`src/rtl/ps2_keypad_pkg.sv`:
```
// -----------------------------------------------------------------------------
// keypad_pkg
// Shared constants and helpers for the PS/2 keyboard to keypad-matrix bridge.
//   - PS/2 set-2 scan codes: prefixes (E0/F0), hex keys 0-F, command keys,
//     and the two switch keys (F11 = halt, F12 = init).
//   - Matrix geometry: NUM_COLS columns of 8 row bits each.
//   - Receiver timeout width: a frame is abandoned after 2^PS2_TIMEOUT_W
//     clk cycles without a PS/2 clock falling edge.
//   - map_key(): translates a scan code to a matrix bit index.
// -----------------------------------------------------------------------------
package keypad_pkg;

    localparam int NUM_COLS      = 3;
    localparam int MATRIX_W      = NUM_COLS * 8;
    localparam int PS2_TIMEOUT_W = 17;

    // Prefix bytes
    localparam logic [7:0] SC_EXT = 8'hE0;
    localparam logic [7:0] SC_BRK = 8'hF0;

    // Switch keys
    localparam logic [7:0] SC_F11 = 8'h78;
    localparam logic [7:0] SC_F12 = 8'h07;

    // Command keys (column 2, bits 0..3)
    localparam logic [7:0] SC_ENTER = 8'h5A;
    localparam logic [7:0] SC_BKSP  = 8'h66;
    localparam logic [7:0] SC_SPACE = 8'h29;
    localparam logic [7:0] SC_TAB   = 8'h0D;

    // Hex keys: SC_HEX[k] is the scan code of hex digit k
    localparam logic [7:0] SC_HEX [16] = '{
        8'h45, 8'h16, 8'h1E, 8'h26, 8'h25, 8'h2E, 8'h36, 8'h3D,
        8'h3E, 8'h46, 8'h1C, 8'h32, 8'h21, 8'h23, 8'h24, 8'h2B
    };

    // Matrix bit index of the first command key (column 2, row bit 0)
    localparam logic [4:0] CMD_BASE = 5'd16;

    // Result of a scan-code lookup: hit=1 when the code owns a matrix bit
    typedef struct packed {
        logic       hit;
        logic [4:0] idx;
    } key_map_t;

    // Matrix bit index = column*8 + row bit.
    function automatic key_map_t map_key(input logic [7:0] code);
        key_map_t m;
        m.hit = 1'b0;
        m.idx = '0;
        for (int k = 0; k < 16; k++) begin
            if (code == SC_HEX[k]) begin
                m.hit = 1'b1;
                m.idx = 5'(k);
            end
        end
        case (code)
            SC_ENTER: begin m.hit = 1'b1; m.idx = CMD_BASE + 5'd0; end
            SC_BKSP:  begin m.hit = 1'b1; m.idx = CMD_BASE + 5'd1; end
            SC_SPACE: begin m.hit = 1'b1; m.idx = CMD_BASE + 5'd2; end
            SC_TAB:   begin m.hit = 1'b1; m.idx = CMD_BASE + 5'd3; end
            default:  ;
        endcase
        return m;
    endfunction

endpackage

```
`src/rtl/ps2_keypad_if.sv`:
```
// -----------------------------------------------------------------------------
// ps2_keypad_if
// Bundles the keyboard lines, the CPU-side keypad scan port and the switch
// outputs of the PS/2 keypad bridge.
//   ps2_clk   : PS/2 clock, asynchronous, idle high
//   ps2_data  : PS/2 data, asynchronous
//   col[4:0]  : keypad column select from CPU address bits
//   halt_mode : 1 = halt_sw toggles per F11 press, 0 = follows F11 level
//   row[7:0]  : active-low row bits of the selected column
//   halt_sw   : halt switch state
//   init_sw   : init switch, high while F12 held
// master = keyboard/CPU side (drives inputs), slave = the bridge.
// -----------------------------------------------------------------------------
interface ps2_keypad_if;

    logic       ps2_clk;
    logic       ps2_data;
    logic [4:0] col;
    logic       halt_mode;
    logic [7:0] row;
    logic       halt_sw;
    logic       init_sw;

    modport master (
        output ps2_clk, ps2_data, col, halt_mode,
        input  row, halt_sw, init_sw
    );

    modport slave (
        input  ps2_clk, ps2_data, col, halt_mode,
        output row, halt_sw, init_sw
    );

endinterface

```
`src/rtl/ps2_keypad_rx.sv`:
```
// -----------------------------------------------------------------------------
// ps2_rx
// PS/2 serial receiver. Synchronizes the keyboard lines, deglitches the PS/2
// clock, shifts in 11-bit frames (start, 8 data LSB first, odd parity, stop)
// and emits each correctly framed byte with a one-cycle strobe.
//   clk       : system clock (27 MHz), rising edge
//   reset     : synchronous, active-high
//   ps2_clk   : raw PS/2 clock
//   ps2_data  : raw PS/2 data
//   rx_byte   : last accepted data byte
//   rx_valid  : one-cycle strobe, the cycle after the stop bit was sampled
// Parameter TIMEOUT_W: a partial frame is dropped after 2^TIMEOUT_W cycles
// without a PS/2 clock falling edge.
// -----------------------------------------------------------------------------
module ps2_rx
    import keypad_pkg::*;
#(
    parameter int TIMEOUT_W = PS2_TIMEOUT_W
) (
    input  logic       clk,
    input  logic       reset,
    input  logic       ps2_clk,
    input  logic       ps2_data,
    output logic [7:0] rx_byte,
    output logic       rx_valid
);

    logic [1:0]           clk_sync;
    logic [1:0]           data_sync;
    logic [7:0]           filt_hist;
    logic                 filt_clk;
    logic                 fall;
    logic [3:0]           bit_cnt;
    logic [9:0]           shift;
    logic [10:0]          frame;
    logic                 frame_ok;
    logic [TIMEOUT_W-1:0] idle_cnt;

    // Two-flop synchronizers; reset to the idle-high line level so no false
    // edge is seen when reset is released.
    // NOTE: sequential state uses non-blocking assignments so every flop
    // samples pre-edge values regardless of statement order.
    always_ff @(posedge clk) begin
        if (reset) begin
            clk_sync  <= 2'b11;
            data_sync <= 2'b11;
        end else begin
            clk_sync  <= {clk_sync[0], ps2_clk};
            data_sync <= {data_sync[0], ps2_data};
        end
    end

    // Glitch filter: the filtered clock only changes after 8 equal samples.
    always_ff @(posedge clk) begin
        if (reset) begin
            filt_hist <= 8'hFF;
            filt_clk  <= 1'b1;
        end else begin
            filt_hist <= {filt_hist[6:0], clk_sync[1]};
            if (filt_hist == 8'hFF)
                filt_clk <= 1'b1;
            else if (filt_hist == 8'h00)
                filt_clk <= 1'b0;
        end
    end

    // Single-cycle pulse in the cycle the filtered clock is about to fall.
    assign fall = filt_clk && (filt_hist == 8'h00);

    // shift holds bits 0..9 once ten bits are in (shift[0] = start bit);
    // the stop bit is taken straight from the line when it arrives.
    assign frame    = {data_sync[1], shift};
    assign frame_ok = !frame[0] && frame[10] && (^frame[9:1]);

    always_ff @(posedge clk) begin
        if (reset) begin
            bit_cnt  <= '0;
            shift    <= '0;
            idle_cnt <= '0;
            rx_byte  <= '0;
            rx_valid <= 1'b0;
        end else begin
            rx_valid <= 1'b0;
            if (fall) begin
                idle_cnt <= '0;
                if (bit_cnt == 4'd10) begin
                    bit_cnt <= '0;
                    if (frame_ok) begin
                        rx_byte  <= frame[8:1];
                        rx_valid <= 1'b1;
                    end
                end else begin
                    bit_cnt <= bit_cnt + 4'd1;
                    shift   <= {data_sync[1], shift[9:1]};
                end
            end else if (bit_cnt != '0) begin
                // Mid-frame and the keyboard went quiet: give up on the frame.
                if (&idle_cnt) begin
                    bit_cnt  <= '0;
                    idle_cnt <= '0;
                end else begin
                    idle_cnt <= idle_cnt + 1'b1;
                end
            end else begin
                idle_cnt <= '0;
            end
        end
    end

endmodule

```
`src/rtl/ps2_keypad.sv`:
```
// -----------------------------------------------------------------------------
// ps2_keypad
// Presents a PS/2 keyboard to the CPU as a 3-column x 8-row hex keypad matrix
// plus halt and init switches.
//   clk    : system clock (27 MHz), rising edge
//   reset  : synchronous, active-high
//   kp     : ps2_keypad_if.slave -- PS/2 lines, col select, halt_mode in;
//            row (active-low), halt_sw, init_sw out
// Column 0 = hex 0-7, column 1 = hex 8-F, column 2 = Enter/Backspace/Space/Tab
// on bits 0..3. F12 drives init_sw, F11 drives halt_sw (level or toggle).
// Parameter TIMEOUT_W is passed to the receiver's frame timeout.
// -----------------------------------------------------------------------------
module ps2_keypad
    import keypad_pkg::*;
#(
    parameter int TIMEOUT_W = PS2_TIMEOUT_W
) (
    input  logic    clk,
    input  logic    reset,
    ps2_keypad_if.slave kp
);

    logic [7:0]          rx_byte;
    logic                rx_valid;
    key_map_t            key;
    logic [MATRIX_W-1:0] matrix;      // 1 = key held
    logic                ext_flag;
    logic                brk_flag;
    logic                f11_held;
    logic                halt_q;
    logic                init_q;
    logic [7:0]          row_c;

    ps2_rx #(
        .TIMEOUT_W (TIMEOUT_W)
    ) u_rx (
        .clk      (clk),
        .reset    (reset),
        .ps2_clk  (kp.ps2_clk),
        .ps2_data (kp.ps2_data),
        .rx_byte  (rx_byte),
        .rx_valid (rx_valid)
    );

    assign key = map_key(rx_byte);

    // Byte decoder. Prefixes only set flags; any other byte consumes and
    // clears both. Extended codes are dropped because none are mapped.
    // NOTE: the 24-bit matrix is a plain register, not a memory, so it is
    // reset directly; all keys must read released after reset.
    always_ff @(posedge clk) begin
        if (reset) begin
            matrix   <= '0;
            ext_flag <= 1'b0;
            brk_flag <= 1'b0;
            f11_held <= 1'b0;
            halt_q   <= 1'b0;
            init_q   <= 1'b0;
        end else if (rx_valid) begin
            if (rx_byte == SC_EXT) begin
                ext_flag <= 1'b1;
            end else if (rx_byte == SC_BRK) begin
                brk_flag <= 1'b1;
            end else begin
                ext_flag <= 1'b0;
                brk_flag <= 1'b0;
                if (!ext_flag) begin
                    if (key.hit) begin
                        matrix[key.idx] <= !brk_flag;
                    end else if (rx_byte == SC_F12) begin
                        init_q <= !brk_flag;
                    end else if (rx_byte == SC_F11) begin
                        if (kp.halt_mode) begin
                            // Toggle once per physical press; typematic
                            // repeats arrive as extra makes while held.
                            if (brk_flag) begin
                                f11_held <= 1'b0;
                            end else begin
                                if (!f11_held)
                                    halt_q <= !halt_q;
                                f11_held <= 1'b1;
                            end
                        end else begin
                            halt_q   <= !brk_flag;
                            f11_held <= !brk_flag;
                        end
                    end
                end
            end
        end
    end

    // Column read-out; unused columns read all released.
    // NOTE: row_c gets a default before the loop so no path leaves it
    // unassigned, which would otherwise infer a latch.
    always_comb begin
        row_c = 8'hFF;
        for (int c = 0; c < NUM_COLS; c++) begin
            if (kp.col == c[4:0])
                row_c = ~matrix[c*8 +: 8];
        end
    end

    assign kp.row     = row_c;
    assign kp.halt_sw = halt_q;
    assign kp.init_sw = init_q;

endmodule

```
`src/flat_wrapper.sv`:
```
// flat-port wrapper written by rule: the top's interface ports become plain ports
module ps2_keypad_flat import keypad_pkg::*;
#(
    parameter int TIMEOUT_W = PS2_TIMEOUT_W
)
  (clk, reset, kp_ps2_clk, kp_ps2_data, kp_col, kp_halt_mode, kp_row, kp_halt_sw, kp_init_sw);
  ps2_keypad_if kp_i ();
  input  logic clk;
  input  logic reset;
  input wire logic [$bits(kp_i.ps2_clk)-1:0] kp_ps2_clk;
  input wire logic [$bits(kp_i.ps2_data)-1:0] kp_ps2_data;
  input wire logic [$bits(kp_i.col)-1:0] kp_col;
  input wire logic [$bits(kp_i.halt_mode)-1:0] kp_halt_mode;
  output wire logic [$bits(kp_i.row)-1:0] kp_row;
  output wire logic [$bits(kp_i.halt_sw)-1:0] kp_halt_sw;
  output wire logic [$bits(kp_i.init_sw)-1:0] kp_init_sw;
  assign kp_i.ps2_clk = kp_ps2_clk;
  assign kp_i.ps2_data = kp_ps2_data;
  assign kp_i.col = kp_col;
  assign kp_i.halt_mode = kp_halt_mode;
  assign kp_row = kp_i.row;
  assign kp_halt_sw = kp_i.halt_sw;
  assign kp_init_sw = kp_i.init_sw;
  ps2_keypad #(.TIMEOUT_W(TIMEOUT_W)) u_core (.clk(clk), .reset(reset), .kp(kp_i));
endmodule
```
`config.mk`:
```
export PLATFORM = asap7
export DESIGN_NAME = ps2_keypad_flat
export DESIGN_NICKNAME = d
export VERILOG_FILES = /design/src/rtl/ps2_keypad_pkg.sv /design/src/rtl/ps2_keypad_if.sv /design/src/rtl/ps2_keypad_rx.sv /design/src/rtl/ps2_keypad.sv /design/src/flat_wrapper.sv
export SDC_FILE = /design/constraint.sdc
export NUM_CORES = 1
export LEC_CHECK = 0
export ABC_CLOCK_PERIOD_IN_PS = 365
export BUFFER_PORTS_ARGS = -buffer_cell BUFx2_ASAP7_75t_R
export CAP_MARGIN = 20
export CORE_MARGIN = 0.5
export CORE_UTILIZATION = 24
export CORNER = BC
export CTS_CLUSTER_DIAMETER = 15
export DETAILED_ROUTE_END_ITERATION = 6
export GPL_ROUTABILITY_DRIVEN = 0
export SYNTH_ARGS = -nofsm -noshare
export SYNTH_HDL_FRONTEND = slang
export SYNTH_SLANG_ARGS = --single-unit
```
`constraint.sdc`:
```
# times in ps, capacitances in fF
create_clock -name clk -period 365 [get_ports clk]
set_clock_uncertainty 5 [all_clocks]
set_input_delay 73 -clock clk [delete_from_list [all_inputs] [get_ports clk]]
set_output_delay 73 -clock clk [all_outputs]
set_load 10 [all_outputs]
```
# After elaboration in Yosys (flattened, before gate mapping)
# Index checks and enable logic that the tools add are counted.
# totals
out_inout_bits	10
reg_bits	82
inputBits	10
wordCells	123
# classes
n_lt_le_gt_ge	2
n_addsub	2
eq_ne	31
mux	36
reduce_logical	26
bitwise_logic	11
# ops
cell	n
8-bit by 6-bit equality test with 1-bit output, second input constant	12
6-bit two-way mux	16
8-bit by 7-bit equality test with 1-bit output, second input constant	5
24-bit bitwise mux	1
8-bit by 5-bit equality test with 1-bit output, second input constant	3
8-bit equality test, second input constant	3
8-bit two-way mux	3
8-bit NOT	3
6-bit case mux with 4 select lines	1
17-bit by 1-bit adder with 17-bit output, second input constant	1
17-bit AND reduction	1
4-bit two-way mux	4
1-bit two-way mux	10
9-bit AND reduction	1
9-bit XOR reduction	1
8-bit by 3-bit equality test with 1-bit output, second input constant	1
8-bit by 4-bit equality test with 1-bit output, second input constant	1
8-bit zero test	1
1-bit NOT	8
2-bit AND reduction	4
7-bit AND reduction	1
5-bit by 6-bit less-than comparator with 1-bit output, second input constant	1
6-bit AND reduction	1
1-bit demux with 5-bit select	1
other kinds (17)	24

# Longest topological paths before layout
# Gate-level depths: netlist (run 1).
# depth
ltp_word	23
depth_mapped	10

# By module
# Synthesis (run 1) repeated with hierarchy kept, for this count alone.
# unflattened
cells_unflattened	465
hier_area_um2	60.974
# modules_own_cells
module	cells_each	n_inst	area_each_um2
ps2_rx	224	1	32.236
ps2_keypad	241	1	28.737

# Least setup slack after synthesis (run 1)
# OpenSTA, ideal clock, no wires.
# synth_path
path_kind	flip-flop to flip-flop
start	register u_core.u_rx.idle_cnt[0]
end	register u_core.u_rx.bit_cnt[2]
n_path_buf	0
synth_period_minus_slack_ps	259.8
setup_slack_ps	105.2
arrival_time_ps	243.3
stages_incl_launch_ff	8
setup_ps	11.5
path_cell_list	DFFHQNx1 > OR5x1 > OR4x1 > OR5x1 > OR3x2 > OAI21x1 > OA21x2 > NOR2x2
# synth_between
elab_chain_len	3
# synth_lines
item	line	source
from (decl)	ps2_keypad_rx.sv:37	logic [TIMEOUT_W-1:0] idle_cnt;
from (signal assigned)	ps2_keypad_rx.sv:102	idle_cnt <= idle_cnt + 1'b1;
17-bit AND reduction	ps2_keypad_rx.sv:98	if (&idle_cnt) begin
2-bit nonzero test (no line)	--	
2-bit AND reduction (no line)	--	
to (signal assigned)	ps2_keypad_rx.sv:93	bit_cnt <= bit_cnt + 4'd1;
to (decl)	ps2_keypad_rx.sv:33	logic [3:0] bit_cnt;
# No other way between the ends.
# A chain may end at the register's enable or synchronous reset.

# Final worst setup path (run 1)
# layout_path
start	register u_core.u_rx.rx_byte[3]
end	register u_core.matrix[5]
# layout_between
elab_chain_len	22
word_cells_on_any_way	48
# layout_lines
item	line	source
from (decl)	ps2_keypad_rx.sv:24	output logic [7:0] rx_byte,
from (signal assigned)	ps2_keypad_rx.sv:89	rx_byte <= frame[8:1];
8-bit by 5-bit equality test with 1-bit output	ps2_keypad_pkg.sv:52	if (code == SC_HEX[k]) begin
6-bit two-way mux (15 in series)	ps2_keypad_pkg.sv:52	
6-bit case mux with 4 select lines	ps2_keypad_pkg.sv:57	case (code)
5-bit by 6-bit less-than comparator with 1-bit output (not written as such) / 5-bit by 1-bit greater-or-equal comparator with 1-bit output (equally long branches)	ps2_keypad.sv:69	matrix[key.idx] <= !brk_flag;
1-bit logical AND (not written as such)	ps2_keypad.sv:69	
1-bit two-way mux (not written as such)	ps2_keypad.sv:69	
1-bit demux with 5-bit select	ps2_keypad.sv:69	
24-bit bitwise mux	ps2_keypad.sv:69	
to (signal, indexed assignment)	ps2_keypad.sv:69	
to (decl)	ps2_keypad.sv:26	logic [MATRIX_W-1:0] matrix;
# Several ways; a longest one is shown, not always the timed one.

==> impl_results.md, run 1 <==
- Synthesized Nets: about 470
- Post-CTS setup buffers: 0
- FFs w/ async S/R, synth: 0
- Total length of routed wires: slightly above 1 mm
- Slew at the pin closest to its max-slew limit: between 90 and 100 ps
- Status: finished clean
- Final worst path period share: 0.780
- DR iter-0 viols: between 100 and 150
- Largest area contributor in the netlist: DFFHQNx1
- CP Class: register to register
- Synth cell count leaders: DFFHQNx1 (78), NAND2x1 (53), AND3x1 (38)
- Row Count: 58
- Die area: approximately 280 um2
- Fraction of layout instances using a drive strength above 1: 0.296
- Synth Cell Area: 59.8 um2
- Hold Fails Final Rpt: 0
- Num ports: 20
- RSZ-0062 raised after global routing: no
- Layout Utilization: 0.261
- Antenna Cells: 0
- CP max FO: 12
- Die height: around 17 um
- GRT Max-Usage Layer: M2
- Vias per cell: ~6.8
- P&R area growth vs syn: 7.31%
- Total CTS buffers: 9
- Die span in x: 16.8 um
- Core area: roughly 250 um2
- #FFs+latches synth: 78
- WL per Instance: 1.74 um
- M3 Use GR: 0.0855
- Synth area leaders: DFFHQNx1 (38%), NAND2x1 (7.8%), AND3x1 (5.6%), OA211x2 (5.1%), OA21x2 (3.1%)
- M2 global-route usage: 0.103
- Min Clock Period, post-route: between 200 and 300 ps
- Clk buf depth: 2
- Skew-Pair Late Insertion Delay: 48 ps
- Initial core utilization: 0.243
- Gr usage total: 0.0444
- Overflow after GRT: 0
- CTS tree: done
- Synth Area per Inst: between 0.1 and 0.15 um2
- CP Data Arrival Time: roughly 310 ps
- Root Driver: BUFx4
- Peak VDD IR: roughly 2100 uV
- Sum Neg Setup Slack: 0 ps
- Top FF cell, synth: DFFHQNx1
- TritonRoute pass-1 iters: 4
- Most common cell in the synthesized netlist: DFFHQNx1
- TritonCTS Sinks: 78
- # setup viols final: 0
- Post-cts resize count: 0
- Lkg Pwr: between 40 and 50 nW
- CP Launch Type: register
- Req. time, crit path: about 400 ps
- Mapped Cells: around 460
- Power per cell area: 8120 mW/mm2
- Hold WC Path Type: register to register
- Hold_buf cts: 0
- IO buf count: 19
- Achievable Freq: ~3500 MHz
- Yosys top cell area share: 0.380
- Rel. slew slack: 0.712
- Yosys warnings: 1
- Clock transition at path regs: about 18 ps
- Vias in the first global route: ~3600
- First-pass GRT wire length: 1.66 mm
- DR DRC count: 0
- Post-DP HPWL: a little over 700 um
- Layout net count: between 400 and 500
- Yosys cell types: 36
- Vias: 3971
- Pins Over Slew Limit: 0
- Post-DRT Antenna Nets: 0
- Worst setup EP type: register
- Sequential share of the synthesized area: 0.380
- Max Cap Viol: 0
- H-tree depth: 3
- M4 Usage GRT: 0.0191
- Largest net degree at the start of global routing: 45
[worst paths after layout]
path	from	end	slack (ps)	cells after the start
worst max register to register	u_core.u_rx.rx_byte[3]	u_core.matrix[5]	80	7
worst min-delay path	u_core.u_rx.clk_sync[1]	u_core.u_rx.filt_hist[0]	26	1
worst min register to register	u_core.u_rx.clk_sync[1]	u_core.u_rx.filt_hist[0]	26	1
worst max-delay path	u_core.u_rx.rx_byte[3]	u_core.matrix[5]	80	7
[layer usage]
layer  up-vias  wire length [um]
M5           0                18
M4          12                69
M3         165               498
M1        1640                 -
M7           -                 0
M2        2154               428
M6           0                 0
[worst max-delay path: stages (launching register included)]
cell and delay [ps]:
DFFHQNx1 69, INVx1 32, OR4x1 37, OR3x1 22, OA211x2 30, OA211x2 42
AND3x1 19, AOI211x1 10
[state kept, by name (all words and copies together), names as in the netlist, 2 cells and up]
signal / cells
u_core.u_rx.data_sync: 2
u_core.u_rx.filt_hist: 8
u_core.matrix: 20
u_core.u_rx.clk_sync: 2
u_core.u_rx.rx_byte: 8
u_core.u_rx.shift: 10
u_core.u_rx.bit_cnt: 4
u_core.u_rx.idle_cnt: 17
[through the flow]
stage                     worst slack, ps  total power [mW]  instance area (um2)  hold slack (ps)  cells
after floorplan                       105             0.347                 59.8             25.4    456
after global placement               83.9             0.351                 62.8             26.0    568
after detailed placement             81.3             0.351                 62.8             25.9    568
after CTS                            84.9             0.525                 64.2             26.1    582
after global routing                 74.9             0.533                 64.2             26.8    582
final                                80.3             0.521                 64.2             25.9    582
[layout make-up]
class	count	area (um2)
clock buffer	10	1.04
fill	1044	182
multi-input combinational	319	33.7
clock inverter	4	0.292
tap	116	3.38
sequential	78	22.7
inverter	34	1.50
timing repair buffer	21	1.56
[cell usage in the layout (no fill, tap or decap), drive strengths merged]
cell type / synthesis / final
AND2: 21 / 21
AND3: 38 / 38
AND4: 17 / 17
AND5: 6 / 6
AO21: 16 / 16
AO22: 1 / 1
AO31: 1 / 1
AO32: 3 / 3
AO33: 1 / 1
AOI21: 12 / 12
AOI211: 10 / 10
AOI22: 2 / 2
BUF: 25 / 31
DFFHQN: 78 / 78
INV: 34 / 38
NAND2: 53 / 53
NAND3: 5 / 5
NOR2: 12 / 12
NOR3: 2 / 2
OA21: 18 / 18
OA211: 26 / 26
OA22: 4 / 4
OA31: 1 / 1
OAI21: 6 / 6
OAI22: 1 / 1
OR2: 14 / 14
OR3: 17 / 17
OR4: 12 / 12
OR5: 7 / 7
XNOR2: 7 / 7
XOR2: 6 / 6
[logic make-up after synthesis]
group | synth area share
AO/OA/AOI/OAI | 0.204
buffers and inverters | 0.0568
AND/OR/NAND/NOR | 0.324
XOR/XNOR | 0.0349
flip-flops | 0.380
[power by group]
| group | internal [mW] | total [mW] | switching (mW) |
|---|---|---|---|
| combinational | 0.00647 | 0.0163 | 0.00979 |
| clock | 0.0712 | 0.183 | 0.112 |
| sequential | 0.321 | 0.322 | 0.000623 |
(Power assumes the default switching activity.)
==> run 2: changes to the inputs <==
--- a/config.mk
+++ b/config.mk
@@ -5,7 +5,8 @@
 export SDC_FILE = /design/constraint.sdc
 export NUM_CORES = 1
 export LEC_CHECK = 0
-export ABC_CLOCK_PERIOD_IN_PS = 365
+export ABC_AREA = 1
+export ABC_CLOCK_PERIOD_IN_PS = 294
 export BUFFER_PORTS_ARGS = -buffer_cell BUFx2_ASAP7_75t_R
 export CAP_MARGIN = 20
 export CORE_MARGIN = 0.5
==> constraint.sdc (replaced) <==
# times in ps, capacitances in fF
create_clock -name clk -period 294 [get_ports clk]
set_clock_uncertainty 5 [all_clocks]
set_input_delay 58.8 -clock clk [delete_from_list [all_inputs] [get_ports clk]]
set_output_delay 58.8 -clock clk [all_outputs]
set_load 10 [all_outputs]
==> run 2 against run 1 <==
Compared with the run above: worst setup slack got worse by 45 ps; die area rose by 14%; hold slack worse by 8.7 ps; final cell count up 18%; sequential power is 24% higher; critical path depth up 3; largest power group unchanged; highest routed layer unchanged.
==> impl_results.md, run 2 <==
- Antenna Cells: 0 (unchanged)
- Final worst path period share: 0.879 (was 0.780)
- Layout net count: 567 (was 473)
- Most frequent cells in the layout: DFFHQNx1 (78), NAND2x1 (75), INVx1 (73) (was DFFHQNx1 (78), NAND2x1 (53), AND3x1 (38))
- Largest net degree at the start of global routing: 35 (was 45)
- Placed Cells: 670 (was 568)
- Simple-Gate Fraction of Synth Area: 0.357 (was 0.324)
- Final WS setup: 35.6 ps (was 80.3 ps)
- IO buf count: 19 (unchanged)
- Largest area contributor in the netlist: DFFHQNx1 (unchanged)
- Max Cap Viol: 0 (unchanged)
- Post-DRT Antenna Nets: 0 (unchanged)
- WL per Instance: 1.50 um (was 1.74 um)
- CTS tree: done (unchanged)
- Skew-Pair Late Insertion Delay: 49 ps (was 48 ps)
- Hold Slack: 17.2 ps (was 25.9 ps)
- Req. time, crit path: 324 ps (was 395 ps)
- Vias in the first global route: 3770 (was 3602)
- Post-CTS setup buffers: 0 (unchanged)
- Seq pwr share: 0.558 (was 0.618)
- #FFs+latches synth: 78 (unchanged)
- Overflow after GRT: 0 (unchanged)
- Clock transition at path regs: 20 ps (was 18 ps)
- Root Driver: BUFx4 (unchanged)
- Die height: 17.9 um (was 16.8 um)
- Peak VDD IR: 2940 uV (was 2090 uV)
- Mapped Cells: 541 (was 456)
- Post-synthesis adder-cell area fraction: 0 (unchanged)
- Min Clock Period, post-route: 258 ps (was 285 ps)
- Achievable Freq: 3870 MHz (was 3510 MHz)
- Post-cts resize count: 0 (unchanged)
- DR DRC count: 0 (unchanged)
- DR iter-0 viols: 52 (was 135)
- Fraction of layout instances using a drive strength above 1: 0.221 (was 0.296)
- Pins Over Slew Limit: 0 (unchanged)
- Finished Layout Cells: 686 (was 582)
- M2 WL: 477 um (was 428 um)
- Core area: 282 um2 (was 246 um2)
- Main combinational cell family by area after synthesis: simple AND/OR/NAND/NOR gates (unchanged)
- Post-DP Area: 72.1 um2 (was 62.8 um2)
- TritonRoute pass-1 iters: 2 (was 4)
- Synth Area per Inst: 0.127 um2 (was 0.131 um2)
- XOR/XNOR Fraction of Synth Area: 0.0281 (was 0.0349)
- H-tree depth: 3 (unchanged)
- Final Power: 0.715 mW (was 0.521 mW)
- P&R area growth vs syn: 8.13% (was 7.31%)
- RSZ-0062 raised after global routing: no (unchanged)
- Layout Utilization: 0.263 (was 0.261)
- CP Data Arrival Time: 289 ps (was 315 ps)
- Synth cell count leaders: DFFHQNx1 (78), NAND2x1 (75), INVx1 (73) (was DFFHQNx1 (78), NAND2x1 (53), AND3x1 (38))
- Sw frac: 0.228 (was 0.235)
- Hold Fails Final Rpt: 0 (unchanged)
- Row Count: 62 (was 58)
- Sum Neg Setup Slack: 0 ps (unchanged)
- FFs w/ async S/R, synth: 0 (unchanged)
- Power per cell area: 9650 mW/mm2 (was 8120 mW/mm2)
- Synth Cell Area: 68.5 um2 (was 59.8 um2)
- Total length of routed wires: 1.03 mm (was 1.01 mm)
- Power Internal: 0.552 mW (was 0.399 mW)
- Lkg Pwr: 46.1 nW (was 40.7 nW)
- Most flops, register: u_core.matrix (unchanged)
- CP max FO: 6 (was 12)
- Most common cell after layout, fill and taps aside: DFFHQNx1 (unchanged)
- Hold_buf cts: 0 (unchanged)
- Vias per cell: 5.86 (was 6.82)
- TritonCTS Sinks: 78 (unchanged)
- Yosys cell types: 35 (was 36)
- Clock power share: 0.420 (was 0.351)
- Synthesized Nets: 551 (was 466)
- Fillers: 1213 (was 1044)
- Sequential share of the synthesized area: 0.332 (was 0.380)
- Dpl ws: 40.2 ps (was 81.3 ps)
- CP Class: register to register (unchanged)
- # setup viols final: 0 (unchanged)
- Gr usage total: 0.0422 (was 0.0444)
- M3 wire length: 497 um (was 498 um)
- Vias: 4019 (was 3971)
- Number of flip-flops in the largest register: 20 (unchanged)
- Status: finished clean (unchanged)
- Yosys top cell area share: 0.332 (was 0.380)
- Combinational fraction of design power: 0.022 (was 0.031)
- Worst setup EP type: register (unchanged)
- Initial core utilization: 0.243 (about the same)
- Synth area leaders: DFFHQNx1 (33%), NAND2x1 (9.6%), NAND3x1 (6.3%), NOR2x1 (6.1%), AOI21x1 (5.4%) (was DFFHQNx1 (38%), NAND2x1 (7.8%), AND3x1 (5.6%), OA211x2 (5.1%), OA21x2 (3.1%))
- Total CTS buffers: 9 (unchanged)
- Most common cell in the synthesized netlist: DFFHQNx1 (unchanged)
- Yosys warnings: 1 (unchanged)
- Num ports: 20 (unchanged)
- First-pass GRT wire length: 1.76 mm (was 1.66 mm)
- Die area: 320 um2 (was 282 um2)
- Die span in x: 17.9 um (was 16.8 um)
- Post-DP HPWL: 815 um (was 728 um)
- Switch Pwr: 0.163 mW (was 0.122 mW)
- Slew at the pin closest to its max-slew limit: 133 ps (was 92.1 ps)
- M4 WL: 40 um (was 69 um)
- Fin area: 74.1 um2 (was 64.2 um2)
- Post-synthesis compound-gate area fraction: 0.197 (was 0.204)
- CP Launch Type: register (unchanged)
- Rel. slew slack: 0.583 (was 0.712)
- Largest regs: u_core.matrix: 20 flops, u_core.u_rx.idle_cnt: 17 flops, u_core.u_rx.shift: 10 flops (unchanged)
- Hold WC Path Type: input pin to register (was register to register)
- Clk buf depth: 2 (unchanged)
- Top FF cell, synth: DFFHQNx1 (unchanged)
==> run 2: cells by family after synthesis <==
logic type,count (synthesis)
AO/OA/AOI/OAI,115
XOR/XNOR,12
buffers and inverters,105
AND/OR/NAND/NOR,231
flip-flops,78
==> run 2: power by group through the flow <==
stage / Clock, mW / Combinational (mW) / Sequential, mW
after floorplan: 0 / 0.0124 / 0.415
after global placement: 0 / 0.0162 / 0.415
after detailed placement: 0 / 0.0162 / 0.415
after CTS: 0.307 / 0.0163 / 0.399
after global routing: 0.317 / 0.0169 / 0.399
final: 0.300 / 0.0160 / 0.399
==> run 2: critical path: stages, from the launching register on <==
cell      delay, ps
DFFHQNx1         55
NAND2x2          21
INVx2            13
NAND2x1          14
OR3x1            30
NAND2x1          12
NOR2x1           13
NAND2x1          22
NOR2x2           22
AO21x1           23
AOI21x1           9
==> run 2: final cells by class <==
class	count	area, um2	share of cell area
Inverter	86	4.04	0.0545
Tap cell	124	3.62	0.0488
Clock inverter	3	0.262	0.00354
Clock buffer	13	1.71	0.0230
Timing Repair Buffer	24	1.82	0.0246
Multi-Input combinational cell	358	39.9	0.538
Sequential cell	78	22.7	0.307
==> run 2: final timing paths <==
| check | slack [ps] | endpoint | cells after the start | startpoint |
|---|---|---|---|---|
| max reg2reg | 36 | u_core.matrix[16] | 10 | u_core.u_rx.rx_byte[7] |
| min reg2reg | 26 | u_core.u_rx.clk_sync[1] | 1 | u_core.u_rx.clk_sync[0] |
| min | 17 | u_core.u_rx.data_sync[0] | 2 | kp_ps2_data |
| max | 36 | u_core.matrix[16] | 10 | u_core.u_rx.rx_byte[7] |
==> run 2: layer usage <==
metal | part of all wire | GRT usage | vias up
M7 | 0 | 0 | -
M6 | 0 | 0 | 0
M5 | 0.016 | 0.0106 | 0
M4 | 0.039 | 0.0152 | 12
M3 | 0.48 | 0.0796 | 74
M2 | 0.46 | 0.101 | 2149
M1 | - | - | 1784
==> run 3: changes to the inputs <==
--- a/config.mk
+++ b/config.mk
@@ -6,7 +6,7 @@
 export NUM_CORES = 1
 export LEC_CHECK = 0
 export ABC_AREA = 1
-export ABC_CLOCK_PERIOD_IN_PS = 294
+export ABC_CLOCK_PERIOD_IN_PS = 270
 export BUFFER_PORTS_ARGS = -buffer_cell BUFx2_ASAP7_75t_R
 export CAP_MARGIN = 20
 export CORE_MARGIN = 0.5
==> constraint.sdc (replaced) <==
# times in ps, capacitances in fF
create_clock -name clk -period 270 [get_ports clk]
set_clock_uncertainty 5 [all_clocks]
set_input_delay 54 -clock clk [delete_from_list [all_inputs] [get_ports clk]]
set_output_delay 54 -clock clk [all_outputs]
set_load 10 [all_outputs]
==> run 3 against run 2 <==
Compared with the run above: first-iteration DRC count rose by 63%; design area rose by 1.9%; largest cell class unchanged; worst setup slack got worse by 24 ps; critical path type unchanged; combinational power rose by 11%.
==> impl_results.md, run 3 (synthesis results as in run 2) <==
- Initial core utilization: 0.243 (unchanged)
- CP max stage delay: 60 ps (was 55 ps)
- Hold Fails Final Rpt: 0 (unchanged)
- Vias in the first global route: 3865 (was 3770)
- Clk buf depth: 2 (unchanged)
- Row Count: 62 (unchanged)
- Clock transition at path regs: 19 ps (was 20 ps)
- Most common cell after layout, fill and taps aside: DFFHQNx1 (unchanged)
- Vias: 4046 (was 4019)
- Fraction of layout instances using a drive strength above 1: 0.225 (was 0.221)
- Sum Neg Setup Slack: 0 ps (unchanged)
- Final worst path period share: 0.958 (was 0.879)
- GRT Max-Usage Layer: M2 (unchanged)
- Slew at the pin closest to its max-slew limit: 147 ps (was 133 ps)
- DR iter-0 viols: 85 (was 52)
- First-pass GRT wire length: 1.77 mm (was 1.76 mm)
- Post-DRT Antenna Nets: 0 (unchanged)
- Skew-Pair Late Insertion Delay: 49 ps (about the same)
- Achievable Freq: 3870 MHz (about the same)
- RSZ-0062 raised after global routing: no (unchanged)
- Reg area: 22.7 um2 (unchanged)
- Min Clock Period, post-route: 259 ps (was 258 ps)
- TritonRoute pass-1 iters: 4 (was 2)
- P&R area growth vs syn: 10.2% (was 8.13%)
- Root Driver: BUFx4 (unchanged)
- Antenna Cells: 0 (unchanged)
- Delay-heaviest family, CP: simple AND/OR/NAND/NOR gates (unchanged)
- Layout Utilization: 0.268 (was 0.263)
- Post-cts resize count: 0 (unchanged)
- Largest regs: u_core.matrix: 20 flops, u_core.u_rx.idle_cnt: 17 flops, u_core.u_rx.shift: 10 flops (unchanged)
- Peak VDD IR: 3690 uV (was 2940 uV)
- Largest net degree at the start of global routing: 35 (unchanged)
- CTS tree: done (unchanged)
- Total CTS buffers: 9 (unchanged)
- IO buf count: 19 (unchanged)
- WL per Instance: 1.52 um (was 1.50 um)
- Lkg Pwr: 47.7 nW (was 46.1 nW)
- Final Power: 0.927 mW (was 0.715 mW)
- Most frequent cells in the layout: DFFHQNx1 (78), NAND2x1 (75), INVx1 (73) (unchanged)
- H-tree depth: 3 (unchanged)
- M3 Use GR: 0.0820 (was 0.0796)
- CP max FO: 6 (unchanged)
- Post-CTS setup buffers: 0 (unchanged)
- Fillers: 1216 (was 1213)
- Total length of routed wires: 1.05 mm (was 1.03 mm)
- Hold Slack: 12.5 ps (was 17.2 ps)
- Critical path cell sequence: NAND2x1 > INVx1 > NAND2x1 > OAI21x1 > NOR2x2 > INVx2 > NOR2x1 > OAI21x1 > NOR2x1 > NAND3x1 > AOI21x1 (was NAND2x2 > INVx2 > NAND2x1 > OR3x1 > NAND2x1 > NOR2x1 > NAND2x1 > NOR2x2 > AO21x1 > AOI21x1)
- Number of flip-flops in the largest register: 20 (unchanged)
- Gr usage total: 0.0427 (was 0.0422)
- Num ports: 20 (unchanged)
- Post-DP HPWL: 826 um (was 815 um)
- Status: finished clean (unchanged)
- Rel. slew slack: 0.542 (was 0.583)
- Vias per cell: 5.87 (was 5.86)
- Max Cap Viol: 0 (unchanged)
- Overflow after GRT: 0 (unchanged)
- Req. time, crit path: 300 ps (was 324 ps)
- TritonCTS Sinks: 78 (unchanged)
- Most flops, register: u_core.matrix (unchanged)
- Layout net count: 570 (was 567)
- M4 Usage GRT: 0.0136 (was 0.0152)
- Worst setup EP type: register (unchanged)
- Power per cell area: 12300 mW/mm2 (was 9650 mW/mm2)
- Die area: 320 um2 (unchanged)
- Multi-input logic area: 39.9 um2 (unchanged)
- Slowest cell on the critical path: DFFHQNx1 (unchanged)
- Die span in x: 17.9 um (unchanged)
- CP Data Arrival Time: 289 ps (about the same)
- Hold_buf cts: 0 (unchanged)
- Hold WC Path Type: input pin to register (unchanged)
- Buf+Inv Stages, Crit Path: 2 (was 1)
- Core area: 282 um2 (unchanged)
- DR DRC count: 0 (unchanged)
- CP Class: register to register (unchanged)
- CP Launch Type: register (unchanged)
- # setup viols final: 0 (unchanged)
- Pins Over Slew Limit: 0 (unchanged)
- Die height: 17.9 um (unchanged)
- M2 global-route usage: 0.101 (about the same)
[run 3: per-stage QoR]
| step | setup slack, ps | std cells | instance area, um2 |
|---|---|---|---|
| after floorplan | 36.8 | 541 | 68.5 |
| after global placement | 13.4 | 673 | 72.4 |
| after detailed placement | 13.4 | 673 | 72.4 |
| after CTS | 11.8 | 689 | 75.5 |
| after global routing | 1.22 | 689 | 75.5 |
| final | 11.3 | 689 | 75.5 |
[run 3: report_power, final]
group	total, mW	switching, mW	leakage (nW)	internal (mW)
Combinational	0.0178	0.0123	32.5	0.00544
Sequential	0.435	0.000759	12.4	0.434
Clock	0.475	0.161	2.87	0.314
Total	0.927	0.174	47.7	0.753
[run 3: final timing paths]
check / endpoint / cells after the start / startpoint / slack (ps)
worst max-delay path: u_core.matrix[6] / 11 / u_core.u_rx.rx_byte[2] / 11
worst min-delay path: u_core.u_rx.data_sync[0] / 2 / kp_ps2_data / 12
worst max register to register: u_core.matrix[6] / 11 / u_core.u_rx.rx_byte[2] / 11
worst min register to register: u_core.u_rx.filt_hist[0] / 1 / u_core.u_rx.clk_sync[1] / 26
[run 3: layout make-up]
class / count / area share
multi-input combinational: 358 / 0.529
sequential: 78 / 0.301
inverter: 86 / 0.0535
tap: 124 / 0.0479
clock buffer: 16 / 0.0410
timing repair buffer: 27 / 0.0276
[run 3: routing by layer]
layer	up-vias	routed length (um)
M1	1790	-
M2	2158	478
M3	82	504
M4	16	42
M5	0	20
M6	0	0
M7	-	0
